### src/rtl/fifo_push_arbiter.sv
// ============================================================================
// Module   : fifo_push_arbiter
// Brief    : Round-robin arbiter that streams bursts from NUM_REQ producers
//            into a single FIFO write port, gated by the FIFO full flag.
// Revision : 1.0  initial release
// ============================================================================
`default_nettype none

module fifo_push_arbiter #(
    parameter int DATA_WIDTH = 8,
    parameter int NUM_REQ    = 4,
    parameter int MAX_BURST  = 4
) (
    input  logic                          clk,
    input  logic                          rst_n,
    input  logic [NUM_REQ-1:0]            req,
    input  logic [NUM_REQ*DATA_WIDTH-1:0] req_data,
    output logic [NUM_REQ-1:0]            ack,
    output logic [NUM_REQ-1:0]            grant,
    input  logic                          fifo_full,
    output logic                          fifo_push,
    output logic [DATA_WIDTH-1:0]         fifo_data,
    output logic                          busy
);

    localparam int               c_IDX_W      = $clog2(NUM_REQ);
    localparam logic [c_IDX_W:0] c_NUM        = (c_IDX_W+1)'(NUM_REQ);
    localparam logic [c_IDX_W:0] c_ONE        = (c_IDX_W+1)'(1);
    localparam logic [7:0]       c_BURST_LAST = 8'(MAX_BURST - 1);

    typedef enum logic [0:0] {
        ST_IDLE  = 1'b0,
        ST_SERVE = 1'b1
    } state_t;

    state_t               r_state;
    state_t               w_state_nxt;
    logic [NUM_REQ-1:0]   r_grant;
    logic [NUM_REQ-1:0]   w_grant_nxt;
    logic [c_IDX_W-1:0]   r_owner;
    logic [c_IDX_W-1:0]   w_owner_nxt;
    logic [c_IDX_W-1:0]   r_last;
    logic [c_IDX_W-1:0]   w_last_nxt;
    logic [7:0]           r_burst_cnt;
    logic [7:0]           w_burst_cnt_nxt;

    logic [c_IDX_W:0]     w_last_inc;
    logic [c_IDX_W-1:0]   w_start;
    logic [c_IDX_W:0]     w_cand;
    logic [c_IDX_W-1:0]   w_winner;
    logic                 w_winner_vld;
    logic                 w_req_own;
    logic [DATA_WIDTH-1:0] w_data_own;
    logic                 w_accept;
    logic                 w_burst_done;

    // Search starts one past the previous owner, wrapping modulo NUM_REQ
    assign w_last_inc = {1'b0, r_last} + c_ONE;
    assign w_start    = (w_last_inc == c_NUM) ? '0 : w_last_inc[c_IDX_W-1:0];

    // Descending scan so the candidate closest to the start position wins
    always_comb begin
        w_cand       = '0;
        w_winner     = '0;
        w_winner_vld = 1'b0;
        for (int k = NUM_REQ - 1; k >= 0; k--) begin
            w_cand = {1'b0, w_start} + (c_IDX_W+1)'(k);
            if (w_cand >= c_NUM) begin
                w_cand = w_cand - c_NUM;
            end
            if (req[w_cand[c_IDX_W-1:0]]) begin
                w_winner     = w_cand[c_IDX_W-1:0];
                w_winner_vld = 1'b1;
            end
        end
    end

    // Owner's request bit and data slice; data stays driven even when idle
    always_comb begin
        w_req_own  = 1'b0;
        w_data_own = req_data[DATA_WIDTH-1:0];
        for (int k = 0; k < NUM_REQ; k++) begin
            if (r_owner == c_IDX_W'(k)) begin
                w_req_own  = req[k];
                w_data_own = req_data[k*DATA_WIDTH +: DATA_WIDTH];
            end
        end
    end

    // A word presented during a reset cycle must not be taken
    assign w_accept     = (r_state == ST_SERVE) && w_req_own && !fifo_full && !rst_n;
    assign w_burst_done = w_accept && (r_burst_cnt == c_BURST_LAST);

    always_comb begin
        w_state_nxt     = r_state;
        w_grant_nxt     = r_grant;
        w_owner_nxt     = r_owner;
        w_last_nxt      = r_last;
        w_burst_cnt_nxt = r_burst_cnt;
        case (r_state)
            ST_IDLE: begin
                if (w_winner_vld) begin
                    w_state_nxt     = ST_SERVE;
                    w_grant_nxt     = NUM_REQ'(1) << w_winner;
                    w_owner_nxt     = w_winner;
                    w_burst_cnt_nxt = '0;
                end
            end
            ST_SERVE: begin
                if (w_accept) begin
                    w_burst_cnt_nxt = r_burst_cnt + 8'd1;
                end
                if (w_burst_done || !w_req_own) begin
                    w_state_nxt     = ST_IDLE;
                    w_grant_nxt     = '0;
                    w_last_nxt      = r_owner;
                    w_burst_cnt_nxt = '0;
                end
            end
            default: begin
                w_state_nxt = ST_IDLE;
                w_grant_nxt = '0;
            end
        endcase
    end

    always_ff @(posedge clk) begin
        if (rst_n) begin
            r_state     <= ST_IDLE;
            r_grant     <= '0;
            r_owner     <= '0;
            r_last      <= c_IDX_W'(NUM_REQ - 1);
            r_burst_cnt <= '0;
        end else begin
            r_state     <= w_state_nxt;
            r_grant     <= w_grant_nxt;
            r_owner     <= w_owner_nxt;
            r_last      <= w_last_nxt;
            r_burst_cnt <= w_burst_cnt_nxt;
        end
    end

    assign ack       = w_accept ? r_grant : '0;
    assign grant     = r_grant;
    assign fifo_push = w_accept;
    assign fifo_data = w_data_own;
    assign busy      = (r_state == ST_SERVE);

endmodule

`default_nettype wire

### config.mk
export PLATFORM = asap7
export DESIGN_NAME = fifo_push_arbiter
export DESIGN_NICKNAME = d
export VERILOG_FILES = /design/src/rtl/fifo_push_arbiter.sv
export SDC_FILE = /design/constraint.sdc
export NUM_CORES = 1
export LEC_CHECK = 0
export ABC_AREA = 1
export BUFFER_PORTS_ARGS = -buffer_cell BUFx2_ASAP7_75t_R
export CAP_MARGIN = 10
export CORE_UTILIZATION = 35
export CORNER = TC
export DETAILED_ROUTE_END_ITERATION = 16
export GPL_TIMING_DRIVEN = 0
export PLACE_DENSITY = 0.71
export SYNTH_ARGS = -nofsm -noshare
export SYNTH_HDL_FRONTEND = slang
export SYNTH_SLANG_ARGS = --single-unit
### constraint.sdc
# times in ps, capacitances in fF
create_clock -name clk -period 630 [get_ports clk]
set_clock_uncertainty 5 [all_clocks]
set_input_delay 94.5 -clock clk [delete_from_list [all_inputs] [get_ports clk]]
set_output_delay 94.5 -clock clk [all_outputs]
set_load 1 [all_outputs]
==> flow_summary.json, run 1 <==
{
  "critPathArrivalTime_ps": 325,
  "grt_overflow": 0,
  "hold_path_startpoint": "busy",
  "slowest_stage": "DFFHQNx1",
  "place.gp.congestion": 0.487,
  "max_freq_ghz": 2.36,
  "grt_max_degree": 11,
  "syn_nets": 261,
  "synth_commonest_cells": "INVx1 (34), NAND2x1 (28), AOI21x1 (26), NOR2x1 (23), DFFHQNx1 (17)",
  "synth_cell_types": 26,
  "cpPeakStageDelay_ps": 56,
  "die_w_um": 10.3,
  "required_ps": 531,
  "cts_num_sinks": 17,
  "route.vias.total": 1989,
  "cts.clk_slew.worst_paths_ps": 33,
  "max_cap_violations": 0,
  "fillers": 370,
  "grt_pass1_wl_um": 839,
  "antenna_cells": 0,
  "cts_resized": 0,
  "crit_fanout": 7,
  "cts_tree": "built",
  "setup.worst_path.start": "r_owner[0]",
  "drive_above_1_share": 0.391,
  "yosys_warnings": 1,
  "numCtsBuffers": 3,
  "synth_top_area_frac": 0.204,
  "avgSynthCellArea_um2": 0.109,
  "stdcell_count": 341,
  "outcome": "finished, final reports clean",
  "cts_hold_buf": 0,
  "fin_crit_ps": 424,
  "start_util": 0.363,
  "synth_seq_cells": 17,
  "synthCells": 222,
  "synthTopCellsByArea": "DFFHQNx1 (20%), AOI21x1 (12%), NAND2x1 (10%), NOR2x1 (8.3%), INVx1 (6.1%)",
  "cts_htree_levels": 1,
  "ff2ff_path_depth": 10,
  "synth_ff_type": "DFFHQNx1",
  "path_class": "reg2out",
  "fp.dieArea_um2": 107,
  "crit_family": "simple AND/OR/NAND/NOR gates",
  "reg2reg_to": "r_burst_cnt[2]",
  "setup_tns_ps": 0,
  "ant_nets": 0,
  "r2r_slack_ps": 302,
  "top_usage_layer": "M2",
  "max-slew-margin-rel": 0.715,
  "hpwl_um": 411,
  "clock_path_buffers": 2,
  "num_rows": 30,
  "hold_path.class": "reg2reg",
  "postCtsSetupRepairBufs": 0,
  "final_util": 0.456,
  "power.leakage_nw": 25.7,
  "dr.pass1.iters": 2,
  "critPathBufInv": 4,
  "clkLatencyLatePin_ps": 46,
  "regToRegStartpoint": "r_last[0]",
  "setup-violations-final": 0,
  "synthToLayoutAreaGrowth_pct": 25.4,
  "track_usage": 0.0589,
  "placed_cells": 337,
  "grtUsagem4": 0.0217,
  "grt_pass1_vias": 1818,
  "period_share": 0.673,
  "cts_root_buf": "BUFx2",
  "worst_pin_slew_ps": 91.3,
  "timing.hold.ws_ps": 70.5,
  "ys_async_sr_fraction": 0,
  "rsz0062_at_grt": "no",
  "wl_per_cell_um": 1.45,
  "cp-end-kind": "output pin",
  "die_y_um": 10.3,
  "crit_chain": "BUFx3 > INVx1 > NAND2x1 > OAI22x1 > NOR2x1 > INVx1 > NAND2x1 > NOR2x1 > BUFx2",
  "start_kind": "register",
  "grt.m3_usage": 0.107,
  "hold_violations": 0,
  "yosysSeqAreaShare": 0.204,
  "drc": 0,
  "drt-total-wl_um": 493,
  "num_io_pins": 57,
  "hold_depth": 2,
  "core_um2": 66.9,
  "maxSlewViolCount": 0,
  "whs_endpoint": "busy",
  "max-vdd-ir-drop_uv": 1390,
  "use_m2": 0.146,
  "vias_per_cell": 5.83,
  "synthesis.area_um2": 24.3,
  "powerDensity_nw_per_um2": 8220,
  "nets": 321,
  "io_buffers": 55,
  "synth_top_area_cell": "DFFHQNx1",
  "synth_most_common_cell": "INVx1",
  "drtIter0Drc": 32
}
state kept, by name, summed over array words and instances (netlist names):
name	count
busy	1
grant	4
r_burst_cnt	8
r_last	2
r_owner	2
cell type report:
| type | instances | area [um2] | share of cell area |
|---|---|---|---|
| Multi-Input combinational cell | 160 | 16.9 | 0.553 |
| Buffer | 8 | 0.802 | 0.0263 |
| Clock buffer | 4 | 0.423 | 0.0139 |
| Tap cell | 60 | 1.75 | 0.0574 |
| Timing Repair Buffer | 55 | 4.01 | 0.132 |
| Inverter | 37 | 1.69 | 0.0555 |
| Sequential cell | 17 | 4.96 | 0.163 |
cells by family after synthesis:
logic type | count (synthesis) | synth area share
and+or+nand+nor | 90 | 0.347
AOI/OAI and AO/OA | 63 | 0.301
buffers and inverters | 45 | 0.103
DFF | 17 | 0.204
xor gates and xnor gates | 7 | 0.0462
how the worst max path moves through the flow:
stage	to	slack [ps]	cells after the start
5_1_grt	ack[1]	184	9
4_1_cts	ack[3]	203	9
3_5_place_dp	ack[3]	253	8
3_3_place_gp	ack[3]	255	8
2_1_floorplan	ack[0]	311	8
6_report	ack[3]	206	9
per-layer routing:
| metal | part of all wire | routed length, um |
|---|---|---|
| M2 | 0.42 | 209 |
| M3 | 0.43 | 214 |
| M4 | 0.12 | 58 |
| M5 | 0.022 | 11 |
| M6 | 0 | 0 |
| M7 | 0 | 0 |
tightest hold or removal path: cells and delay by family, from the launching register on:
kind,cells,cell delay (ps)
flip-flops,1,59
AO/OA/AOI/OAI,2,33
where the power goes:
part / switching [mW] / total [mW] / leakage (nW) / internal, mW
logic: 0.103 / 0.178 / 21.4 / 0.0751
registers: 0.00636 / 0.0508 / 3.76 / 0.0444
clock network: 0.0106 / 0.0222 / 0.512 / 0.0115
placed cells by master (no fill, tap or decap):
master,netlist,routed
OR2x2,5,5
NAND2x2,3,3
INVx4,1,1
NAND2x1,28,28
BUFx12f,1,1
NAND3x1,5,5
BUFx10,0,1
AND4x1,1,1
OAI21x1,9,9
XNOR2x2,3,3
AOI211x1,2,2
BUFx2,5,63
NOR2x1,23,23
OR3x1,11,11
XOR2x2,4,4
BUFx3,2,2
OA22x2,4,4
AO32x1,6,6
AO21x1,6,6
INVx2,2,2
OAI22x1,1,1
AND3x1,2,2
AND2x2,12,12
AOI21x1,26,26
OA21x2,9,9
INVx1,34,34
DFFHQNx1,17,17
through the flow:
step | setup slack, ps | total power [mW] | cell area [um2]
4_1_cts | 203 | 0.252 | 30.5
5_1_grt | 184 | 0.263 | 30.5
2_1_floorplan | 311 | 0.198 | 24.3
6_report | 206 | 0.251 | 30.5
3_3_place_gp | 255 | 0.230 | 30.1
3_5_place_dp | 253 | 0.231 | 30.1
Power figures use the tool's default switching activity.
==> run 2, diff against run 1 <==
- ABC_AREA: 1 -> 0
- clock period: 630 -> 427 ps (I/O delays scaled with it)
==> run 2 against run 1 <==
Compared with the run above: via count is 5.8% lower; cell count is 7.0% lower; hold slack worse by 44 ps; largest cell class unchanged; highest routed layer unchanged; sequential power is 4.7% higher; critical endpoint is now fifo_data[6]; sequential share of layout area is 1.2 points higher; critical path type unchanged.
==> flow_summary.json, run 2 <==
{
  "outcome": "finished, final reports clean",
  "dp_worst_setup_slack_ps": 128,
  "final_cell_mix": "BUFx2 (66), AO21x1 (26), INVx1 (24)",
  "start_kind": "register",
  "clock_path_buffers": 2,
  "fp.dieArea_um2": 101,
  "largest_reg_flops": 8,
  "powerDensity_nw_per_um2": 5070,
  "final_common_cell": "BUFx2",
  "cpPeakStageDelay_ps": 64,
  "syn_nets": 240,
  "grt_max_degree": 11,
  "placed_cells": 313,
  "die_w_um": 10.0,
  "dr.pass1.iters": 3,
  "setup_tns_ps": 0,
  "cp_common_cell": "BUFx2",
  "power.leakage_nw": 24.7,
  "synth_ff_type": "DFFHQNx1",
  "avgSynthCellArea_um2": 0.112,
  "ys_async_sr_fraction": 0,
  "crit_chain": "INVx1 > BUFx3 > BUFx2 > AO21x1 > OR2x2 > OA21x2 > BUFx2",
  "setup-violations-final": 0,
  "synth_top_area_frac": 0.220,
  "synthTopCellsByArea": "DFFHQNx1 (22%), AO21x1 (10%), OR2x2 (7.4%), AND2x2 (7.0%), AO31x2 (6.2%)",
  "core_um2": 62.6,
  "max_cap_violations": 0,
  "maxSlewViolCount": 0,
  "cts.clk_slew.worst_paths_ps": 32,
  "finalWorstSetupSlack_ps": 75.8,
  "clkLatencyLatePin_ps": 46,
  "path_class": "reg2out",
  "reg2reg_to": "r_burst_cnt[1]",
  "ant_nets": 0,
  "die_y_um": 10.0,
  "wl_per_cell_um": 1.47,
  "synth_top_area_cell": "DFFHQNx1",
  "postCtsSetupRepairBufs": 0,
  "num_rows": 29,
  "cp-end-kind": "output pin",
  "vias_per_cell": 5.91,
  "nets": 299,
  "slowest_stage": "DFFHQNx1",
  "timing.hold.ws_ps": 26.4,
  "io_buffers": 54,
  "synth_cell_types": 30,
  "max-vdd-ir-drop_uv": 1070,
  "hpwl_um": 386,
  "track_usage": 0.0585,
  "num_io_pins": 57,
  "synthCells": 201,
  "antenna_cells": 0,
  "crit_fanout": 10,
  "grt_pass1_vias": 1855,
  "cts_hold_buf": 0,
  "synthToLayoutAreaGrowth_pct": 26.3,
  "synth_seq_cells": 17,
  "critPathArrivalTime_ps": 282,
  "cts_resized": 0,
  "start_util": 0.360,
  "grt_overflow": 0,
  "period_share": 0.822,
  "rsz0062_at_grt": "no",
  "r2r_slack_ps": 152,
  "yosysSeqAreaShare": 0.220,
  "worst_pin_slew_ps": 71.4,
  "synth_commonest_cells": "AO21x1 (26), INVx1 (24), OR2x2 (19), AND2x2 (18), DFFHQNx1 (17)",
  "synthesis.area_um2": 22.5,
  "fin_crit_ps": 351,
  "drive_above_1_share": 0.517,
  "max-slew-margin-rel": 0.777,
  "stdcell_count": 317,
  "required_ps": 358,
  "place.gp.congestion": 0.539,
  "max_freq_ghz": 2.85,
  "cts_htree_levels": 1,
  "p_total_mw": 0.144,
  "critPathCapture": "fifo_data[6]",
  "numCtsBuffers": 3,
  "grt_pass1_wl_um": 767,
  "synth_most_common_cell": "AO21x1",
  "cts_num_sinks": 17,
  "drc": 0,
  "hold_path.class": "in2reg",
  "drtIter0Drc": 23,
  "hold_path_startpoint": "rst_n",
  "regMostFlops": "r_burst_cnt",
  "regToRegStartpoint": "r_owner[0]",
  "yosys_warnings": 1,
  "ff2ff_path_depth": 6,
  "cts_tree": "built",
  "setup.worst_path.start": "r_owner[0]",
  "drt-total-wl_um": 466,
  "route.vias.total": 1873,
  "hold_violations": 0,
  "cts_root_buf": "BUFx2"
}
## run 2: worst max-delay path, delay by kind of cell, from the launching register on
kind,cells,cell delay [ps]
and+or+nand+nor,1,22
DFF,1,64
AOI/OAI and AO/OA,2,44
buffers and inverters,4,105
## run 2: layout make-up
| cell class | instances | area (um2) |
|---|---|---|
| Multi-Input combinational cell | 147 | 15.4 |
| Timing Repair Buffer | 54 | 3.94 |
| Buffer | 12 | 1.05 |
| Clock buffer | 4 | 0.292 |
| Sequential cell | 17 | 4.96 |
| Fill cell | 356 | 34.1 |
| Tap cell | 58 | 1.69 |
| Inverter | 25 | 1.11 |
## run 2: worst min-delay path by stage
stage	cells after the start	end	slack (ps)
floorplan	2	r_burst_cnt[6]	71
CTS	2	r_burst_cnt[0]	28
finish	2	r_burst_cnt[0]	26
detailed placement	2	grant[1]	70
global route	2	r_burst_cnt[0]	27
global placement	2	grant[1]	69
## run 2: cell families (layout without fill, tap and decap cells)
| kind of cell | count (synthesis) | count (layout) | share of synthesized area |
|---|---|---|---|
| AOI/OAI and AO/OA | 58 | 58 | 0.314 |
| buffers and inverters | 37 | 95 | 0.0957 |
| DFF | 17 | 17 | 0.220 |
| and+or+nand+nor | 89 | 89 | 0.371 |
## run 2: where the power goes
part / total (mW) / switching (mW) / internal [mW]
Combinational: 0.0661 / 0.0291 / 0.0370
Sequential: 0.0532 / 0.00233 / 0.0508
Clock: 0.0250 / 0.0154 / 0.00957
Total: 0.144 / 0.0469 / 0.0974
## run 2: routing by layer
layer,routed length [um],up-vias,share of wire,track usage
M1,-,810,-,-
M2,181,946,0.39,0.123
M3,197,81,0.42,0.104
M4,42,36,0.090,0.0220
M5,45,0,0.097,0.0404
M6,0,0,0,0
M7,0,-,0,0
## run 2: metrics by stage
step | cell area, um2 | utilization
floorplan | 22.5 | -
global placement | 28.2 | 0.450
detailed placement | 28.2 | 0.450
CTS | 28.5 | 0.455
global route | 28.5 | 0.455
finish | 28.5 | 0.455
==> run 3, diff against run 2 <==
- PLACE_DENSITY: 0.71 -> 0.74
- clock period: 427 -> 310 ps (I/O delays scaled with it)
==> run 3 against run 2 <==
Compared with the run above: the run now ends with negative setup slack unresolved; wire length is 5.8% higher; first-iteration DRC count down 4.3%; via count rose by 3.4%; critical path depth did not move; cell area is 1.5% higher; non-clock buffer count up 4; utilization rose by 0.70 points; die area stayed put; cell count rose by 1.3%; total power increased by 40%; critical endpoint is now ack[2]; largest power group unchanged.
==> flow_summary.json, run 3 (synthesized netlist as in run 2, its figures left out) <==
{
  "outcome": "finished with violations",
  "violations": "negative setup slack",
  "max-vdd-ir-drop_uv": 1250,
  "wl_per_cell_um": 1.54,
  "place.gp.congestion": 0.541,
  "track_usage": 0.0608,
  "switching_share": 0.324,
  "nets": 303,
  "largest_reg_flops": 8,
  "regMostFlops": "r_burst_cnt",
  "antenna_cells": 0,
  "num_rows": 29,
  "cts.clk_slew.worst_paths_ps": 32,
  "num_io_pins": 57,
  "clock_path_buffers": 2,
  "cp_common_cell": "BUFx6f",
  "max_cap_violations": 0,
  "synthToLayoutAreaGrowth_pct": 28.2,
  "p_comb_frac": 0.468,
  "critPathArrivalTime_ps": 265,
  "drtIter0Drc": 22,
  "start_kind": "register",
  "vias_per_cell": 6.03,
  "rsz0062_at_grt": "yes",
  "p_seq_frac": 0.362,
  "cts_root_buf": "BUFx2",
  "die_w_um": 10.0,
  "p_total_mw": 0.202,
  "crit_chain": "BUFx6f > AND2x4 > AOI211x1 > OR4x1 > BUFx6f > NOR2x1 > BUFx3",
  "slowest_stage": "DFFHQNx1",
  "drive_above_1_share": 0.525,
  "hold_path.class": "in2reg",
  "route.vias.total": 1937,
  "numCtsBuffers": 3,
  "io_buffers": 54,
  "worst_pin_slew_ps": 71.0,
  "clkLatencyLatePin_ps": 46,
  "fillers": 327,
  "start_util": 0.360,
  "grt_overflow": 0,
  "hold_violations": 0,
  "crit_fanout": 8,
  "grt_pass1_vias": 1896,
  "grt_pass1_wl_um": 803,
  "final_common_cell": "BUFx2",
  "finalWorstSetupSlack_ps": -6.42,
  "period_share": 1.02,
  "die_y_um": 10.0,
  "final_cell_mix": "BUFx2 (60), AO21x1 (26), INVx1 (24)",
  "path_class": "reg2out",
  "powerDensity_nw_per_um2": 7000,
  "core_um2": 62.6,
  "cts_htree_levels": 1,
  "pwr-share-clk": 0.171,
  "cts_hold_buf": 0,
  "fin_crit_ps": 316,
  "fp.dieArea_um2": 101,
  "ant_nets": 0,
  "p_switching_mw": 0.0656,
  "dr.pass1.iters": 2,
  "drc": 0,
  "cp-end-kind": "output pin",
  "cts_tree": "built",
  "drt-total-wl_um": 493,
  "timing.hold.ws_ps": 9.61,
  "grt_max_degree": 20,
  "max_freq_ghz": 3.16,
  "max-slew-margin-rel": 0.778,
  "p_int_mw": 0.137,
  "cpPeakStageDelay_ps": 64,
  "power.leakage_nw": 25.6,
  "cts_num_sinks": 17,
  "maxSlewViolCount": 0,
  "required_ps": 259,
  "hpwl_um": 402,
  "setup-violations-final": 6
}
-- run 3: cell types whose count changed in the layout (fill, tap and decap cells not counted), sizes merged --
| cell | delta |
|---|---|
| BUF | +4 |
-- run 3: per-stage QoR --
stage / utilization / TNS, ps / setup slack (ps) / cells / cell area, um2
after global routing: 0.462 / -131 / -15.9 / 321 / 28.9
after CTS: 0.460 / -37.6 / -6.76 / 320 / 28.8
final: 0.462 / -32.1 / -6.42 / 321 / 28.9
after floorplan: - / 0 / 47.9 / 201 / 22.5
after detailed placement: 0.450 / 0 / 28.0 / 313 / 28.2
after global placement: 0.450 / 0 / 29.9 / 313 / 28.2
-- run 3: final cells by class --
class,instances,area [um2],share of cell area
inverters,25,1.11,0.0383
repair buffers,59,4.43,0.153
well taps,58,1.69,0.0585
clock buffers,4,0.292,0.0101
multi-input cells,147,15.4,0.534
plain buffers,11,0.991,0.0343
flip-flops and latches,17,4.96,0.172
-- run 3: critical path: cells and delay by family, from the launching register on --
family | cells | cell delay (ps)
AO/OA/AOI/OAI | 1 | 12
buffers and inverters | 3 | 66
flip-flops | 1 | 64
AND/OR/NAND/NOR | 3 | 76
-- run 3: path summary, 6_finish.rpt --
| kind | to | cells after the start | from | slack [ps] |
|---|---|---|---|---|
| worst min register to register | grant[3] | 2 | grant[3] | 68 |
| worst max-delay path | ack[2] | 7 | r_owner[0] | -6 |
| worst max register to register | r_burst_cnt[1] | 6 | r_owner[0] | 19 |
| worst min-delay path | r_burst_cnt[0] | 2 | rst_n | 10 |
-- run 3: per-layer routing --
| metal | global-route usage | vias up | wire, um |
|---|---|---|---|
| M7 | 0 | - | 0 |
| M6 | 0 | 0 | 0 |
| M5 | 0.0430 | 0 | 48 |
| M4 | 0.0135 | 46 | 39 |
| M3 | 0.115 | 99 | 220 |
| M2 | 0.127 | 974 | 184 |
| M1 | - | 818 | - |
-- run 3: repair_timing --
item / CTS / global route
cloned: 0 / 0
setup endpoints to repair: 13 / 13
pin swaps: 3 / 1
resized for setup: 5 / 0
setup buffers: 4 / 1
-- run 3: power by group through the flow --
stage / sequential [mW] / clock (mW) / combinational (mW)
after detailed placement: 0.0760 / 0 / 0.0920
after global placement: 0.0761 / 0 / 0.0911
after global routing: 0.0734 / 0.0366 / 0.0992
after floorplan: 0.0758 / 0 / 0.0683
after CTS: 0.0732 / 0.0346 / 0.0945
final: 0.0732 / 0.0345 / 0.0947
